Note: the PDK is modified. The flow below ran on IHP SG13G2 with a modified .lib file, in which the cells' delays, pin capacitances and power were randomly rescaled. The results are therefore not those of the original IHP SG13G2. The other PDK files (.lef, .gds, wire RC) are unchanged.

[src/rtl/data_mem_ctrl.sv]
`timescale 1ns/1ps
// data_mem_ctrl: two-port (A priority, B starvation-protected) sequencer for the 256x32 data RAM.
// Word stores write directly, sub-word stores read-modify-write, loads are lane-selected and extended.
module data_mem_ctrl #(
    parameter int DEPTH    = 256,
    parameter int MAX_WAIT = 8
) (
    input  logic        clk,
    input  logic        rst,
    input  logic        req_a,
    input  logic        req_b,
    input  logic        rw_a,
    input  logic        rw_b,
    input  logic [1:0]  size_a,
    input  logic [1:0]  size_b,
    input  logic        sgn_a,
    input  logic        sgn_b,
    input  logic [31:0] addr_a,
    input  logic [31:0] addr_b,
    input  logic [31:0] wdata_a,
    input  logic [31:0] wdata_b,
    output logic        ack_a,
    output logic        ack_b,
    output logic        err_a,
    output logic        err_b,
    output logic [31:0] rdata_a,
    output logic [31:0] rdata_b,
    output logic        ram_enable,
    output logic        ram_read_write,
    output logic [31:0] ram_address,
    output logic [31:0] ram_data_in,
    input  logic [31:0] ram_data_out
);

    localparam int IDX_W = $clog2(DEPTH);
    localparam int AW    = IDX_W + 2;
    localparam int CNT_W = $clog2(MAX_WAIT + 1);

    localparam logic [CNT_W-1:0] WAIT_LIMIT = CNT_W'(MAX_WAIT);
    localparam logic [31:0]      ADDR_LIMIT = 32'(4 * DEPTH);

    localparam logic [1:0] SZ_BYTE = 2'b00;
    localparam logic [1:0] SZ_HALF = 2'b01;
    localparam logic [1:0] SZ_WORD = 2'b10;
    localparam logic [1:0] SZ_BAD  = 2'b11;

    typedef enum logic [2:0] {
        IDLE,
        RD,
        RD_CAP,
        WRITE,
        RESP
    } state_t;

    // Accepted command; the store data lives in word_q so it can be merged in place.
    typedef struct packed {
        logic          rw;
        logic [1:0]    size;
        logic          sgn;
        logic [AW-1:0] addr;
    } cmd_t;

    function automatic logic bad_request(input logic [1:0] size, input logic [31:0] addr);
        logic bad;
        bad = (size == SZ_BAD) || (addr >= ADDR_LIMIT);
        if (size == SZ_HALF && addr[0])
            bad = 1'b1;
        if (size == SZ_WORD && addr[1:0] != 2'b00)
            bad = 1'b1;
        return bad;
    endfunction

    function automatic logic [31:0] load_lane(input logic [31:0] word, input cmd_t cmd);
        logic [7:0]  b;
        logic [15:0] h;
        logic [31:0] r;
        b = word[{cmd.addr[1:0], 3'b000} +: 8];
        h = word[{cmd.addr[1], 4'b0000} +: 16];
        case (cmd.size)
            SZ_BYTE: r = {{24{cmd.sgn & b[7]}}, b};
            SZ_HALF: r = {{16{cmd.sgn & h[15]}}, h};
            default: r = word;
        endcase
        return r;
    endfunction

    function automatic logic [31:0] merge_lane(input logic [31:0] word, input logic [15:0] data,
                                               input cmd_t cmd);
        logic [31:0] r;
        r = word;
        if (cmd.size == SZ_BYTE)
            r[{cmd.addr[1:0], 3'b000} +: 8] = data[7:0];
        else
            r[{cmd.addr[1], 4'b0000} +: 16] = data;
        return r;
    endfunction

    state_t           state, state_nxt;
    cmd_t             cmd_q, cmd_sel;
    logic [31:0]      word_q;
    logic [31:0]      sel_addr, sel_wdata;
    logic [CNT_W-1:0] wait_cnt;
    logic             owner_b;
    logic             grant_a, grant_b, accept, sel_bad, resp_b;

    // Arbitration and request selection, evaluated only in IDLE.
    always_comb begin
        grant_a = 1'b0;
        grant_b = 1'b0;
        if (state == IDLE) begin
            if (req_a && !(req_b && wait_cnt >= WAIT_LIMIT))
                grant_a = 1'b1;
            else if (req_b)
                grant_b = 1'b1;
        end
        sel_addr  = grant_b ? addr_b  : addr_a;
        sel_wdata = grant_b ? wdata_b : wdata_a;
        cmd_sel   = '{rw:   grant_b ? rw_b   : rw_a,
                      size: grant_b ? size_b : size_a,
                      sgn:  grant_b ? sgn_b  : sgn_a,
                      addr: sel_addr[AW-1:0]};
    end

    assign accept  = grant_a | grant_b;
    assign sel_bad = bad_request(cmd_sel.size, sel_addr);
    assign resp_b  = (state == IDLE) ? grant_b : owner_b;

    // NOTE: every signal written here gets a default first, so no path can infer a latch.
    always_comb begin
        state_nxt      = state;
        ram_enable     = 1'b0;
        ram_read_write = 1'b0;
        ack_a          = 1'b0;
        ack_b          = 1'b0;
        case (state)
            IDLE: begin
                if (accept) begin
                    if (sel_bad)
                        state_nxt = RESP;
                    else if (cmd_sel.rw && cmd_sel.size == SZ_WORD)
                        state_nxt = WRITE;
                    else
                        state_nxt = RD;
                end
            end
            RD: begin
                ram_enable = 1'b1;
                state_nxt  = RD_CAP;
            end
            RD_CAP: state_nxt = cmd_q.rw ? WRITE : RESP;
            WRITE: begin
                ram_enable     = 1'b1;
                ram_read_write = 1'b1;
                state_nxt      = RESP;
            end
            RESP: begin
                ack_a     = !owner_b;
                ack_b     = owner_b;
                state_nxt = IDLE;
            end
            default: state_nxt = IDLE;
        endcase
    end

    // Gated so that the RAM bus reads as zero whenever it is idle, including in reset.
    assign ram_address = ram_enable ? 32'(cmd_q.addr[AW-1:2]) : '0;
    assign ram_data_in = ram_read_write ? word_q : '0;

    // NOTE: sequential state uses non-blocking assignments so every flop samples pre-edge values.
    always_ff @(posedge clk or posedge rst) begin
        if (rst) begin
            state    <= IDLE;
            wait_cnt <= '0;
            owner_b  <= 1'b0;
            err_a    <= 1'b0;
            err_b    <= 1'b0;
            rdata_a  <= '0;
            rdata_b  <= '0;
        end else begin
            state <= state_nxt;

            // B's own transaction in flight does not count as waiting.
            if (grant_b)
                wait_cnt <= '0;
            else if (req_b && !(owner_b && state != IDLE) && wait_cnt != WAIT_LIMIT)
                wait_cnt <= wait_cnt + 1'b1;

            if (accept)
                owner_b <= grant_b;

            if (state_nxt == RESP) begin
                if (resp_b) begin
                    err_b <= (state == IDLE);
                    if (state == RD_CAP && !cmd_q.rw)
                        rdata_b <= load_lane(ram_data_out, cmd_q);
                end else begin
                    err_a <= (state == IDLE);
                    if (state == RD_CAP && !cmd_q.rw)
                        rdata_a <= load_lane(ram_data_out, cmd_q);
                end
            end
        end
    end

    // NOTE: datapath registers carry no reset; every consumer is qualified by the FSM state.
    always_ff @(posedge clk) begin
        if (accept) begin
            cmd_q  <= cmd_sel;
            word_q <= sel_wdata;
        end else if (state == RD_CAP) begin
            word_q <= merge_lane(ram_data_out, word_q[15:0], cmd_q);
        end
    end

endmodule
[config.mk]
export PLATFORM = ihp-sg13g2
export DESIGN_NAME = data_mem_ctrl
export DESIGN_NICKNAME = d
export VERILOG_FILES = /design/src/rtl/data_mem_ctrl.sv
export SDC_FILE = /design/constraint.sdc
export NUM_CORES = 1
export LEC_CHECK = 0
export ABC_AREA = 1
export BUFFER_PORTS_ARGS = -buffer_cell sg13g2_buf_2
export CAP_MARGIN = 30
export CELL_PAD_IN_SITES_DETAIL_PLACEMENT = 0
export CELL_PAD_IN_SITES_GLOBAL_PLACEMENT = 1
export CORE_AREA = 20 20 202 205
export DETAILED_ROUTE_END_ITERATION = 8
export DIE_AREA = 0 0 222 225
export GPL_TIMING_DRIVEN = 0
export LIB_FILES = /design/modified/sg13g2_stdcell_typ_1p20V_25C.lib
export PLACE_DENSITY = 0.9
export RECOVER_POWER = 50
export SLEW_MARGIN = 20
export SYNTH_ARGS = -nofsm -noshare
export SYNTH_HDL_FRONTEND = slang
export SYNTH_SLANG_ARGS = --single-unit
[constraint.sdc]
create_clock -name clk -period 6.3 [get_ports clk]
set_input_delay 1.575 -clock clk [delete_from_list [all_inputs] [get_ports clk]]
set_output_delay 1.575 -clock clk [all_outputs]
set_load 0.05 [all_outputs]
[ihp-sg13g2_excerpts/config.mk]
# Some lines of ihp-sg13g2/config.mk
# A value set with ?= is a default, which the design's own settings replace.
export DONT_USE_CELLS += \
sg13g2_lgcp_1 \
sg13g2_sighold \
sg13g2_slgcp_1 \
sg13g2_dfrbp_2
export IO_PLACER_V ?= Metal2
export IO_PLACER_H ?= Metal3
export MIN_ROUTING_LAYER    ?= Metal2
export MAX_ROUTING_LAYER    ?= Metal5
[ihp-sg13g2_excerpts/tech.lef]
# Some lines of ihp-sg13g2/lef/sg13g2_tech.lef
LAYER Metal2
  TYPE ROUTING ;
  DIRECTION VERTICAL ;
  PITCH 0.48 ;
  WIDTH 0.20 ;
END Metal2
LAYER Metal3
  TYPE ROUTING ;
  DIRECTION HORIZONTAL ;
  PITCH 0.42 ;
  WIDTH 0.20 ;
END Metal3
LAYER Metal4
  TYPE ROUTING ;
  DIRECTION VERTICAL ;
  PITCH 0.48 ;
  WIDTH 0.20 ;
END Metal4
LAYER Metal5
  TYPE ROUTING ;
  DIRECTION HORIZONTAL ;
  PITCH 0.42 ;
  WIDTH 0.20 ;
END Metal5
# Some lines of ihp-sg13g2/lef/sg13g2_stdcell.lef
SITE CoreSite
  CLASS CORE ;
  SIZE 0.48 BY 3.78 ;
END CoreSite
[ihp-sg13g2_excerpts/setRC.tcl]
# Some lines of ihp-sg13g2/setRC.tcl
# kohm/um and pF/um, for estimates until the routed wires are extracted.
set_layer_rc -layer Metal2 -resistance 2.53519E-03 -capacitance 1.69121E-04
set_layer_rc -layer Metal3 -resistance 1.54329E-03 -capacitance 1.82832E-04
set_layer_rc -layer Metal4 -resistance 6.31424E-04 -capacitance 1.66454E-04
set_layer_rc -layer Metal5 -resistance 6.84051E-04 -capacitance 8.57431E-05
set_wire_rc -signal -resistance 2.07259E-03 -capacitance 1.73072E-04
set_wire_rc -clock -resistance 2.48603E-03 -capacitance 1.44812E-04
[ihp-sg13g2_excerpts/modified/cells.lib]
/* modified .lib: these are not the original PDK's values */
/* An excerpt, not the whole library; the values are the modified ones that the flow read. Cells:
   for some kinds of gate, the type with the most total area after synthesis of the first run. It
   also covers part of the worst setup path after synthesis of the first run. Some of that path's
   arcs have their delay table, with only the index points near the path's slews and loads. The
   other tables are samples, cut to their first index points. Everything else is left out. */
/* /design/modified/sg13g2_stdcell_typ_1p20V_25C.lib (modified) */
library (sg13g2_stdcell_typ_1p20V_25C) {
  delay_model : table_lookup;
  capacitive_load_unit (1,pf);
  leakage_power_unit : "1pW";
  time_unit : "1ns";
  voltage_unit : "1V";
  nom_voltage : 1.2;
  power_lut_template (POWER_7x7ds1) {
    variable_1 : input_transition_time;
    variable_2 : total_output_net_capacitance;
  }
  lu_table_template (TIMING_DELAY_7x7ds1) {
    variable_1 : input_net_transition;
    variable_2 : total_output_net_capacitance;
  }
  power_lut_template (passive_POWER_7x1ds1) {
    variable_1 : input_transition_time;
  }
  cell (sg13g2_a21oi_1) {
    area : 9.072;
    cell_leakage_power : 188.887;
    pin (Y) {
      direction : "output";
      function : "!((A1*A2)+B1)";
      timing () {
        related_pin : "A1";
        timing_sense : negative_unate;
        timing_type : combinational;
        cell_rise (TIMING_DELAY_7x7ds1) {
          index_1 ("0.0186, 0.0966, 0.174");
          index_2 ("0.001, 0.0234");
          values ( \
            "0.0544158, 0.207295", \
            "0.0842714, 0.244948", \
            "0.100614, 0.276604" \
          );
        }
      }
      internal_power () {
        related_pin : "B1";
        rise_power (POWER_7x7ds1) {
          index_1 ("0.0186, 0.0966");
          index_2 ("0.001, 0.0234, 0.039");
          values ( \
            "0.00233707, 0.00280336, 0.00276035", \
            "0.00227512, 0.00254401, 0.00259406" \
          );
        }
      }
    }
    pin (A1) {
      direction : "input";
      capacitance : 0.00235086;
      rise_capacitance : 0.00232902;
      fall_capacitance : 0.0023727;
    }
    pin (A2) {
      direction : "input";
      capacitance : 0.0023786;
      rise_capacitance : 0.00241474;
      fall_capacitance : 0.00234246;
    }
    pin (B1) {
      direction : "input";
      capacitance : 0.00224507;
      rise_capacitance : 0.00230006;
      fall_capacitance : 0.00219008;
    }
  }
  cell (sg13g2_buf_4) {
    area : 14.5152;
    pin (X) {
      direction : "output";
      function : "A";
      timing () {
        related_pin : "A";
        timing_sense : positive_unate;
        timing_type : combinational;
        cell_fall (TIMING_DELAY_7x7ds1) {
          index_1 ("0.0966, 0.174");
          index_2 ("0.001, 0.0936");
          values ( \
            "0.110828, 0.183211", \
            "0.138223, 0.212921" \
          );
        }
      }
    }
    pin (A) {
      direction : "input";
      capacitance : 0.00351704;
      rise_capacitance : 0.00366624;
      fall_capacitance : 0.00336785;
    }
  }
  cell (sg13g2_buf_8) {
    area : 23.5872;
    cell_leakage_power : 720.398;
    pin (X) {
      direction : "output";
      function : "A";
    }
    pin (A) {
      direction : "input";
      capacitance : 0.00813749;
      rise_capacitance : 0.00827341;
      fall_capacitance : 0.00800158;
    }
  }
  cell (sg13g2_dfrbpq_1) {
    area : 48.9888;
    cell_leakage_power : 515.621;
    pin (Q) {
      direction : "output";
      function : "IQ";
      timing () {
        related_pin : "CLK";
        timing_sense : non_unate;
        timing_type : rising_edge;
        cell_rise (TIMING_DELAY_7x7ds1) {
          index_1 ("0.0186, 0.0966, 0.174");
          index_2 ("0.001, 0.0234, 0.039");
          values ( \
            "0.126613, 0.17946, 0.214546", \
            "0.157045, 0.210359, 0.245539", \
            "0.177837, 0.231053, 0.266224" \
          );
        }
      }
    }
    pin (CLK) {
      direction : "input";
      capacitance : 0.00285277;
      rise_capacitance : 0.00305843;
      fall_capacitance : 0.00261283;
      internal_power () {
        rise_power (passive_POWER_7x1ds1) {
          index_1 ("0.0186, 0.0966, 0.174");
          values ( \
            "0.017233, 0.0166304, 0.0166716" \
          );
        }
      }
    }
    pin (D) {
      direction : "input";
      capacitance : 0.00146221;
      rise_capacitance : 0.00145182;
      fall_capacitance : 0.00147261;
    }
    pin (RESET_B) {
      direction : "input";
      capacitance : 0.00523926;
      rise_capacitance : 0.00524949;
      fall_capacitance : 0.00523073;
    }
    ff (IQ,IQN) {
      clear : "RESET_B'";
      clocked_on : "CLK";
      next_state : "D";
    }
  }
  cell (sg13g2_inv_1) {
    area : 5.4432;
    cell_leakage_power : 126.636;
    pin (Y) {
      direction : "output";
      function : "!(A)";
      timing () {
        related_pin : "A";
        timing_sense : negative_unate;
        timing_type : combinational;
        cell_fall (TIMING_DELAY_7x7ds1) {
          index_1 ("0.0186, 0.0966, 0.174, 0.3294");
          index_2 ("0.001, 0.0234");
          values ( \
            "0.0204803, 0.0743126", \
            "0.0408747, 0.121385", \
            "0.051919, 0.156452", \
            "0.0658871, 0.208925" \
          );
        }
      }
    }
    pin (A) {
      direction : "input";
      capacitance : 0.00249468;
      rise_capacitance : 0.0025397;
      fall_capacitance : 0.00244967;
    }
  }
  cell (sg13g2_mux2_1) {
    area : 18.144;
    cell_leakage_power : 364.582;
    pin (X) {
      direction : "output";
      function : "(!S*A0)+(S*A1)";
      timing () {
        related_pin : "A0";
        timing_sense : positive_unate;
        timing_type : combinational;
        cell_rise (TIMING_DELAY_7x7ds1) {
          index_1 ("0.0186, 0.0966");
          index_2 ("0.001, 0.0234, 0.039");
          values ( \
            "0.068431, 0.1296, 0.168049", \
            "0.0991918, 0.160649, 0.199182" \
          );
        }
      }
    }
    pin (A0) {
      direction : "input";
      capacitance : 0.00278055;
      rise_capacitance : 0.00282301;
      fall_capacitance : 0.00273808;
    }
    pin (A1) {
      direction : "input";
      capacitance : 0.00288461;
      rise_capacitance : 0.0029269;
      fall_capacitance : 0.00284232;
    }
    pin (S) {
      direction : "input";
      capacitance : 0.00505031;
      rise_capacitance : 0.00509659;
      fall_capacitance : 0.00500403;
    }
  }
  cell (sg13g2_nand2_1) {
    area : 7.2576;
    cell_leakage_power : 83.683;
    pin (Y) {
      direction : "output";
      function : "!(A*B)";
      timing () {
        related_pin : "A";
        timing_sense : negative_unate;
        timing_type : combinational;
        cell_rise (TIMING_DELAY_7x7ds1) {
          index_1 ("0.0186, 0.0966");
          index_2 ("0.001, 0.0234, 0.039");
          values ( \
            "0.0204462, 0.0781743, 0.117086", \
            "0.039335, 0.116562, 0.156862" \
          );
        }
      }
    }
    pin (A) {
      direction : "input";
      capacitance : 0.00227988;
      rise_capacitance : 0.00231284;
      fall_capacitance : 0.00224693;
    }
    pin (B) {
      direction : "input";
      capacitance : 0.00235271;
      rise_capacitance : 0.00244586;
      fall_capacitance : 0.00225956;
    }
  }
  cell (sg13g2_nor2_1) {
    area : 7.2576;
    cell_leakage_power : 92.0451;
    pin (Y) {
      direction : "output";
      function : "!(A+B)";
      timing () {
        related_pin : "B";
        timing_sense : negative_unate;
        timing_type : combinational;
        cell_rise (TIMING_DELAY_7x7ds1) {
          index_1 ("0.0186, 0.0966, 0.174");
          index_2 ("0.039, 0.0648");
          values ( \
            "0.159946, 0.251833", \
            "0.181896, 0.274138", \
            "0.203316, 0.295514" \
          );
        }
      }
      internal_power () {
        related_pin : "B";
        rise_power (POWER_7x7ds1) {
          index_1 ("0.0186, 0.0966, 0.174");
          index_2 ("0.001, 0.0234, 0.039");
          values ( \
            "0.0025335, 0.00300736, 0.0030102", \
            "0.00243888, 0.00272008, 0.00276036", \
            "0.00261365, 0.00269499, 0.00271658" \
          );
        }
      }
    }
    pin (A) {
      direction : "input";
      capacitance : 0.00237173;
      rise_capacitance : 0.0023495;
      fall_capacitance : 0.00239396;
    }
    pin (B) {
      direction : "input";
      capacitance : 0.00227687;
      rise_capacitance : 0.00233436;
      fall_capacitance : 0.00221937;
    }
  }
  cell (sg13g2_nor2b_1) {
    area : 9.072;
    pin (Y) {
      direction : "output";
      function : "!(A+!B_N)";
      timing () {
        related_pin : "A";
        timing_sense : negative_unate;
        timing_type : combinational;
        cell_rise (TIMING_DELAY_7x7ds1) {
          index_1 ("0.0186, 0.0966");
          index_2 ("0.039, 0.0648");
          values ( \
            "0.160119, 0.252097", \
            "0.182059, 0.274386" \
          );
        }
      }
    }
    pin (A) {
      direction : "input";
      capacitance : 0.00228031;
      rise_capacitance : 0.00233796;
      fall_capacitance : 0.00222267;
    }
    pin (B_N) {
      direction : "input";
      capacitance : 0.00176743;
      rise_capacitance : 0.00179098;
      fall_capacitance : 0.00174388;
    }
  }
  cell (sg13g2_o21ai_1) {
    area : 9.072;
    cell_leakage_power : 236.817;
    pin (Y) {
      direction : "output";
      function : "!((A1+A2)*B1)";
      timing () {
        related_pin : "A1";
        timing_sense : negative_unate;
        timing_type : combinational;
        cell_rise (TIMING_DELAY_7x7ds1) {
          index_1 ("0.0186, 0.0966, 0.174");
          index_2 ("0.001, 0.0234");
          values ( \
            "0.062831, 0.210209", \
            "0.0896274, 0.24067", \
            "0.107051, 0.266739" \
          );
        }
      }
    }
    pin (A1) {
      direction : "input";
      capacitance : 0.00249495;
      rise_capacitance : 0.00256349;
      fall_capacitance : 0.0024264;
    }
    pin (A2) {
      direction : "input";
      capacitance : 0.00247204;
      rise_capacitance : 0.00261038;
      fall_capacitance : 0.00233371;
    }
    pin (B1) {
      direction : "input";
      capacitance : 0.00237513;
      rise_capacitance : 0.00244172;
      fall_capacitance : 0.00230853;
    }
  }
  cell (sg13g2_tiehi) {
    area : 7.2576;
    cell_leakage_power : 59.2274;
    pin (L_HI) {
      direction : "output";
      function : "1";
    }
  }
}
# results with the modified .lib
# After elaboration in Yosys (flattened, before gate mapping)

Cells that the tools add are included.

Equality and inequality tests: 10
Order comparisons: 2
Mux-type cells: 32
Add/sub/neg operators: 3
Bitwise operators: 4
Reduce and logical (&&, ||, !) cells: 25
Shift-type cells: 6

Operators with widths:

| operator                  | number |
|---|---|
| $mux W32                  | 6 |
| $bwmux W32                | 2 |
| $pmux W32 S2              | 1 |
| $ge A32 B11 Y1 const B    | 1 |
| $shift A16 B7 Y32 const A | 1 |
| $shift A8 B7 Y32 const A  | 1 |
| $shiftx A16 B7 Y32        | 1 |
| $shiftx A32 B6 Y16        | 1 |
| $shiftx A32 B6 Y8         | 1 |
| $shiftx A8 B7 Y32         | 1 |
| $mux W1                   | 14 |
| $neg A5 Y7                | 2 |
| $pmux W3 S4               | 1 |
| $logic_and A1 B1 Y1       | 9 |
| $mux W3                   | 3 |
| $mux W4                   | 2 |
| $mux W8                   | 1 |
| $eq A3 B2 Y1 const B      | 2 |
| $eq A3 B3 Y1 const B      | 2 |
| $reduce_and A3 Y1         | 2 |
| $reduce_bool A2 Y1        | 3 |
| $add A4 B1 Y4 const B     | 1 |
| $eq A2 B1 Y1 const B      | 2 |
| $eq A2 B2 Y1 const B      | 2 |
| other kinds (14)          | 20 |

Word-level logic and storage cells: 94
Flip-flop bits (word level): 120

# Depth between registers and ports, before layout

Gate-level depths: netlist of the first run.

Word-level depth: 16
Gate-level depth with buffers: 17

# Least setup slack after synthesis of the first run

No wires, ideal clock.

Path type: flip-flop to output port
Start point: reg state[0]
End point: out ram_data_in[16]
Path slack: 3.419 ns
Data arrival time: 1.306 ns
Stages on the path, launching flop included: 8
Data required time: 4.725 ns
Cell sequence: dfrbpq_1 -> inv_1 -> nor2_1 -> inv_1 -> nor2_1 -> inv_1 -> buf_4 -> nor2b_1

Word-level cells in the longest chain between the ends: 3

Ends and longest elaborated chain:

| item                   | line | RTL |
|---|---|---|
| from (decl)            | 98   | `state_t state, state_nxt;` |
| from (signal assigned) | 180  | `state <= state_nxt;` |
| $eq A3 B2 Y1           | 135  | `case (state)` |
| $mux W1                | 135  |  |
| via ram_read_write     | 29   | `output logic ram_read_write,` |
| $mux W32               | 167  | `assign ram_data_in = ram_read_write ? word_q : '0;` |
| to (decl)              | 31   | `output logic [31:0] ram_data_in,` |

The timed path passes the listed nets, and every way through them passes these cells.

# Final worst setup path of the first run

Start point: reg state[0]
End point: out ram_data_in[21]

Word-level cells in the longest chain between the ends: 3

Ends and longest elaborated chain:

| item         | line |
|---|---|
| $eq A3 B2 Y1 | 135 |
| $mux W1      | 135 |
| $mux W32     | 167 |

No other way between the ends.

# Cells and area after synthesis of the first run, for the excerpt's cell types

Cells by type:

| cell             | number | total area (um2) |
|---|---|---|
| dfrbpq_1         | 120    | 5878.7 |
| nor2_1           | 168    | 1219.3 |
| a21oi_1          | 113    | 1025.1 |
| inv_1            | 140    | 762.0 |
| buf_8            | 21     | 495.3 |
| nor2b_1          | 49     | 444.5 |
| o21ai_1          | 46     | 417.3 |
| nand2_1          | 55     | 399.2 |
| buf_4            | 13     | 188.7 |
| mux2_1           | 2      | 36.3 |
| tiehi            | 1      | 7.3 |
| other types (18) | 251    | 2458.0 |
| all cells        | 979    | 13331.7 |

# Slew, load and delay along the worst setup path after synthesis of the first run

No wires, ideal clock.

Path type: flip-flop to output port
Launch clock arrival: 0.0000 ns

Arcs:

| cell     | pins     | edge in and out | slew at the input (ns) | load capacitance (pF) | arc delay (ns) |
|---|---|---|---|---|---|
| dfrbpq_1 | CLK -> Q | rise -> rise    | 0.0000                 | 0.0162                | 0.1551 |
| inv_1    | A -> Y   | rise -> fall    | 0.0611                 | 0.0022                | 0.0353 |
| nor2_1   | B -> Y   | fall -> rise    | 0.0225                 | 0.0549                | 0.2178 |
| inv_1    | A -> Y   | rise -> fall    | 0.2855                 | 0.0200                | 0.1740 |
| nor2_1   | B -> Y   | fall -> rise    | 0.1253                 | 0.0548                | 0.2465 |
| inv_1    | A -> Y   | rise -> fall    | 0.2858                 | 0.0146                | 0.1420 |
| buf_4    | A -> X   | fall -> fall    | 0.1036                 | 0.0222                | 0.1300 |
| nor2b_1  | A -> Y   | fall -> rise    | 0.0383                 | 0.0500                | 0.2049 |

Data arrival time: 1.3056 ns
Data required time: 4.7250 ns
Path slack: 3.4194 ns

# results with the modified .lib
==> summary.md, run 1 <==
| Metric | Value |
|---|---|
| Crit path required time | 4.72 ns |
| Clk sink count | 120 |
| Logic gate share of total power | 0.146 |
| Io pins | 306 |
| Layout cell share with drive strength beyond 1 | 0.232 |
| Clock Pin Slew Worst Setup and Hold Paths | 0.03 ns |
| Largest net degree at the start of global routing | 17 |
| Mux share of post-synthesis cell area | 0.00272 |
| CTS resizes | 0 |
| Cells after Synth | 979 |
| Main synth FF type | dfrbpq_1 |
| # diodes | 0 |
| Slew Viols, Final | 0 |
| Final period util | 0.539 |
| Later-pin clock latency in the skew report | 0.41 ns |
| Post-CTS Hold Buffers | 0 |
| Via count | 8067 |
| Antenna Violating Nets Remaining | 0 |
| First-pass GRT wire length | 62500 um |
| Synthesis Warnings | 1 |
| Post-synth top area share | 0.441 |
| LEAKAGE | 1080 nW |
| Starting Density | 0.405 |
| Worst Tran Pin Value | 0.328 ns |
| Routed WL | 42800 um |
| Tap cells | 0 |
| # DRC | 0 |
| Sw frac | 0.167 |
| Synth top cells by count | 168 x nor2_1, 140 x inv_1, 120 x dfrbpq_1 |
| Sequential share of power | 0.471 |
| CTS H-tree lvls | 5 |
| Clk pwr share | 0.383 |
| Largest family of logic cells by synthesized area | simple AND/OR/NAND/NOR gates |
| Initial antenna violation count | 0 |
| WS Path Type | register to primary output |
| Register area | 5880 um2 |
| Vias per inst | 5.54 |
| Clk root buf | buf_8 |
| Setup Buffers After CTS | 0 |
| Nets@finish | 1622 |
| Int Power | 3.08 mW |
| Max-fanout violation count | 1 |
| Filler cells | 1956 |
| Synthesized flop and latch total | 120 |
| Total track usage | 0.113 |
| Final hold violation count | 0 |
| Netlist cell types | 29 |
| Max Clk Rate | 295 MHz |
| Setup TNS | 0 ns |
| Rows | 48 |
| GR Overflow Total | 0 |
| Clock buffer count from CTS | 49 |
| CTS Buffer Depth | 3 |
| Top cells by area, synth | dfrbpq_1 44%, nor2_1 9.1%, a21oi_1 7.7% |
| Most frequent CP cell | inv_1 |
| Count leader, synth | nor2_1 |
| Post-DP HPWL | 36600 um |
| Worst-path cell chain | inv_1 -> nor2_1 -> inv_1 -> buf_1 -> nor2_1 -> inv_1 -> buf_4 -> buf_1 -> nor2b_1 -> buf_2 |
| Die Height | 225 um |
| WL per Instance | 29.4 um |
| RSZ-0062 raised after global routing | false |
| Crit start category | register |
| Syn Area/Cell | 13.6 um2 |
| CP peak stage delay | 0.19 ns |
| Slew HR | 0.869 |
| VDD IR max | 3.83 mV |
| CP Capture Type | primary output |
| Cell taking the most area after synthesis | dfrbpq_1 |
| Area of the multi-input gates | 5510 um2 |
| Switching power | 0.616 mW |
| Die area | 50000 um2 |
| Tightest Hold Check Type | register to register |
| Critical path data arrival time | 1.82 ns |
| Simple-Gate Fraction of Synth Area | 0.246 |
| Core area | 32900 um2 |
| Tot Pwr | 3.69 mW |
| Minimum clock period | 3.39 ns |
| CP Max Fanout | 8 |
| Status | complete, but fails checks |
| PwrDens | 203 nW/um2 |
| Post-synthesis sequential area ratio | 0.441 |
| # Max-Cap Violations | 0 |
| Post-synthesis compound-gate area fraction | 0.166 |
| 1st-iter DRT viols | 331 |
| Post-Syn Area | 13300 um2 |
| Vias in the first global route | 8356 |
| P&R area growth vs syn | 36.4% |
| Final setup viols | 0 |
| Placer congestion estimate | 0.615 |
| Final clock skew | 0.0113 ns |
| Pre-antenna DRT Iters | 4 |
| I/O Buffers | 281 |
| XOR/XNOR Fraction of Synth Area | 0 |
| CP max stage cell | dfrbpq_1 |
| DIE WIDTH | 222 um |
| CTS tree | built |
| Failing checks | fanout limit |
cells in the final DEF, fill, tap and decap left out, types with 48 or more instances in the layout:
cell type	Yosys	routed
buf_8	21	48
nor2b_1	49	51
nor3_1	82	83
a22oi_1	62	62
nand2_1	55	55
buf_1	30	173
inv_1	140	150
dfrbpq_1	120	120
buf_2	17	232
a21oi_1	113	114
nor2_1	168	169
stage by stage:
step | worst slack (ns) | cell area (um2) | hold WS [ns] | utilization | instances
floorplan | 3.24 | 13800 | 0.206 | - | 1047
global placement | 2.68 | 16400 | 0.208 | 0.497 | 1328
detailed placement | 3.22 | 16900 | 0.212 | 0.513 | 1399
CTS | 2.91 | 18400 | 0.218 | 0.560 | 1456
global route | 2.76 | 18200 | 0.225 | 0.553 | 1456
finish | 2.91 | 18200 | 0.214 | 0.553 | 1456
area by class of cell:
| type | instances | area share |
|---|---|---|
| repair buffers | 352 | 0.163 |
| clock buffers | 49 | 0.0827 |
| clock inverters | 8 | 0.00239 |
| tie cells | 70 | 0.0279 |
| multi-input cells | 626 | 0.303 |
| flip-flops and latches | 120 | 0.323 |
| inverters | 150 | 0.0463 |
| plain buffers | 81 | 0.0521 |
power by group through the flow:
stage	logic [mW]	registers (mW)	clock network, mW
5_1_grt	0.592	1.74	1.46
6_report	0.541	1.74	1.41
3_3_place_gp	0.513	1.75	0
2_1_floorplan	0.346	1.76	0
3_5_place_dp	0.548	1.75	0
4_1_cts	0.550	1.74	1.42
per-layer routing:
layer,global-route usage,up-vias,routed length (um)
Metal4,0.00687,8,2130
Metal2,0.274,3691,21500
Metal5,0,-,9
Metal1,-,4138,-
Metal3,0.183,230,19200
worst max-delay path: cells and delay by family (launching register included):
| kind | cells | cell delay [ns] |
|---|---|---|
| DFF | 1 | 0.19 |
| and+or+nand+nor | 3 | 0.26 |
| buffers and inverters | 7 | 0.97 |
worst paths after layout:
check / from / end / slack [ns] / depth (start not counted)
max reg2reg: cmd_q[1] / word_q[3] / 4.46 / 9
max in group asynchronous: rst / rdata_b[22] / 3.83 / 6
min in group asynchronous: rst / rdata_b[14] / 1.61 / 3
min reg2reg: err_a / err_a / 0.21 / 2
min: err_a / err_a / 0.21 / 2
max: state[0] / ram_data_in[21] / 2.91 / 10
logic make-up after synthesis:
kind of cell | Yosys count
muxes | 2
AOI/OAI and AO/OA | 228
buffers and inverters | 231
and+or+nand+nor | 396
other | 2
DFF | 120
state kept, by name, indices dropped and copies added (netlist names):
name and flops:
state 3, owner_b 1, rdata_a 32, wait_cnt 4, rdata_b 32, err_a 1, err_b 1, word_q 32
cmd_q 14
(Power assumes the default switching activity.)
==> inputs of run 2 (changes only) <==
Settings changed: CORE_AREA 20 20 202 205 to 20 20 220 223, DIE_AREA 0 0 222 225 to 0 0 240 243, PLACE_DENSITY 0.9 to 0.8.
Clock period 6.3 ns to 3 ns, I/O delays scaled along.
# results with the modified .lib
==> run 2 against run 1 <==
  * The run still ends with fanout limit unresolved
  * Combinational power rose by 110%
  * Core utilization fell by 8.9 points
  * Non-clock buffer count did not move
  * Largest cell class unchanged
==> summary.md, run 2 (same netlist as run 1, synthesis figures left out) <==
| Metric | Value |
|---|---|
| Placer congestion estimate | 0.608 (was 0.615) |
| Total track usage | 0.0998 (was 0.113) |
| WL per Instance | 30.7 um (was 29.4 um) |
| Die area | 58300 um2 (was 50000 um2) |
| Setup TNS | 0 ns (unchanged) |
| P&R area growth vs syn | 36.4% (about the same) |
| Failing checks | fanout limit (unchanged) |
| CP max stage cell | dfrbpq_1 (unchanged) |
| R2R depth | 9 (unchanged) |
| Flop2flop setup slack | 1.09 ns (was 4.46 ns) |
| VDD IR max | 8.81 mV (was 3.83 mV) |
| Io pins | 306 (unchanged) |
| Tightest Hold Check Type | register to register (unchanged) |
| WS Path Type | register to primary output (unchanged) |
| Crit start category | register (unchanged) |
| Clock Pin Slew Worst Setup and Hold Paths | 0.03 ns (about the same) |
| Max Clk Rate | 400 MHz |
| Final period util | 0.834 |
| Max-fanout violation count | 1 (unchanged) |
| PwrDens | 428 nW/um2 (was 203 nW/um2) |
| Wl on Metal2 | 22500 um (was 21500 um) |
| CTS Buffer Depth | 3 (unchanged) |
| Via count | 8032 (was 8067) |
| Nets@finish | 1622 (unchanged) |
| # DRC | 0 (unchanged) |
| I/O Buffers | 281 (unchanged) |
| Worst r2r src | cmd_q[1] (unchanged) |
| First-pass GRT wire length | 63600 um (was 62500 um) |
| Hold slack | 0.220 ns (was 0.214 ns) |
| Crit path required time | 2.25 ns (was 4.72 ns) |
| Final clock skew | 0.0238 ns (was 0.0113 ns) |
| Vias in the first global route | 8261 (was 8356) |
| Buf/Inv on CP | 7 (unchanged) |
| Tot Pwr | 7.79 mW (was 3.69 mW) |
| CTS tree | built (unchanged) |
| Layout cell share with drive strength beyond 1 | 0.225 (was 0.232) |
| Post-Place Cells | 1399 (unchanged) |
| CTS H-tree lvls | 5 (unchanged) |
| Worst Hold Path Cells | 2 (unchanged) |
| Top delay family on crit path | buffers and inverters (unchanged) |
| Vias per inst | 5.52 (was 5.54) |
| Later-pin clock latency in the skew report | 0.42 ns (was 0.41 ns) |
| Tap cells | 0 (unchanged) |
| Minimum clock period | 2.50 ns |
| Post-DP HPWL | 37900 um (was 36600 um) |
| Slew HR | 0.866 (was 0.869) |
| Core area | 39200 um2 (was 32900 um2) |
| Die Height | 243 um (was 225 um) |
| Routed WL | 44600 um (was 42800 um) |
| Antenna Violating Nets Remaining | 0 (unchanged) |
| WHS Endpoint | err_a (unchanged) |
| Most frequent CP cell | inv_1 (unchanged) |
| Status | complete, but fails checks (unchanged) |
| Critical path data arrival time | 1.75 ns (was 1.82 ns) |
| Final std cells w/o fill | 1456 (unchanged) |
| # diodes | 0 (unchanged) |
| Metal4 WL post-DR | 2230 um (was 2130 um) |
| Final core occ | 0.463 (was 0.553) |
| Starting Density | 0.340 (was 0.405) |
| Final hold violation count | 0 (unchanged) |
| RSZ-0062 raised after global routing | false (unchanged) |
| Final setup viols | 0 (unchanged) |
| Setup Buffers After CTS | 0 (unchanged) |
| DIE WIDTH | 240 um (was 222 um) |
| Worst Tran Pin Value | 0.336 ns (was 0.328 ns) |
| CP Max Fanout | 8 (unchanged) |
| # Max-Cap Violations | 0 (unchanged) |
| Routed wl Metal3 | 19800 um (was 19200 um) |
| Clock buffer count from CTS | 49 (unchanged) |
| RR Endpoint | word_q[0] (was word_q[3]) |
| CP Capture Type | primary output (unchanged) |
| Commonest cells after routing, fill and taps aside | 225 x buf_2, 179 x buf_1, 169 x nor2_1 (was 232 x buf_2, 173 x buf_1, 169 x nor2_1) |
| Rows | 52 (was 48) |
| Largest regs | rdata_a (32), rdata_b (32), word_q (32) (unchanged) |
| 1st-iter DRT viols | 420 (was 331) |
| Clk root buf | buf_8 (unchanged) |
| Post-CTS Hold Buffers | 0 (unchanged) |
| Commonest non-fill, non-tap cell in the layout | buf_2 (unchanged) |
| Pre-antenna DRT Iters | 4 (unchanged) |
| LEAKAGE | 1470 nW (was 1080 nW) |
| CP peak stage delay | 0.19 ns (about the same) |
| CTS resizes | 0 (unchanged) |
| Clk sink count | 120 (unchanged) |
| Initial antenna violation count | 0 (unchanged) |
| HP Start | err_a (unchanged) |
| GR Overflow Total | 0 (unchanged) |
| Largest net degree at the start of global routing | 17 (unchanged) |
| Worst-path cell chain | inv_1 -> nor2_1 -> inv_1 -> buf_1 -> nor2_1 -> inv_1 -> buf_4 -> buf_1 -> nor2b_1 -> buf_2 (unchanged) |
| Slew Viols, Final | 0 (unchanged) |
[run 2: cell count changes in the layout (fill, tap and decap cells not counted), sizes merged]
cell | before | now
dlygate4sd2 | 0 | 1
buf | 481 | 480
[run 2: worst register-to-register path, delay by kind of cell, from the launching register on]
family	cells	stage delay, ns
buffers and inverters	6	1.20
and+or+nand+nor	1	0.08
DFF	1	0.14
AOI/OAI and AO/OA	2	0.37
[run 2: metal layers]
metal / part of all wire / GRT usage
Metal2: 0.51 / 0.241
Metal3: 0.44 / 0.158
Metal4: 0.050 / 0.0103
Metal5: 0.00096 / 0
[run 2: area by class of cell]
class	count	area (um2)
Inverter	150	838
Buffer	81	967
Timing Repair Buffer	352	2940
Clock buffer	49	1500
Multi-Input combinational cell	626	5500
Sequential cell	120	5880
Tie cell	70	508
Clock inverter	8	43.5
Fill cell	2549	21100
[run 2: where the power goes]
| group | internal (mW) | switching (mW) | total (mW) |
|---|---|---|---|
| sequential | 3.60 | 0.0587 | 3.66 |
| clock | 2.33 | 0.646 | 2.98 |
| combinational | 0.537 | 0.614 | 1.15 |
| total | 6.47 | 1.32 | 7.79 |
[run 2: per-stage QoR]
step,worst slack (ns),instance area [um2]
floorplan,0.765,13800
global placement,0.169,16400
detailed placement,0.715,16900
CTS,0.453,18400
global route,0.304,18200
finish,0.498,18200
[run 2: worst max-delay path by stage]
stage / from / endpoint / slack (ns) / cells after the start
4_1_cts: state[0] / ram_data_in[19] / 0.45 / 10
3_5_place_dp: rst / rdata_b[21] / 0.72 / 7
3_3_place_gp: rst / wait_cnt[3] / 0.17 / 2
6_report: state[0] / ram_data_in[22] / 0.50 / 10
2_1_floorplan: rst / err_a / 0.77 / 1
5_1_grt: state[0] / ram_data_in[25] / 0.30 / 10
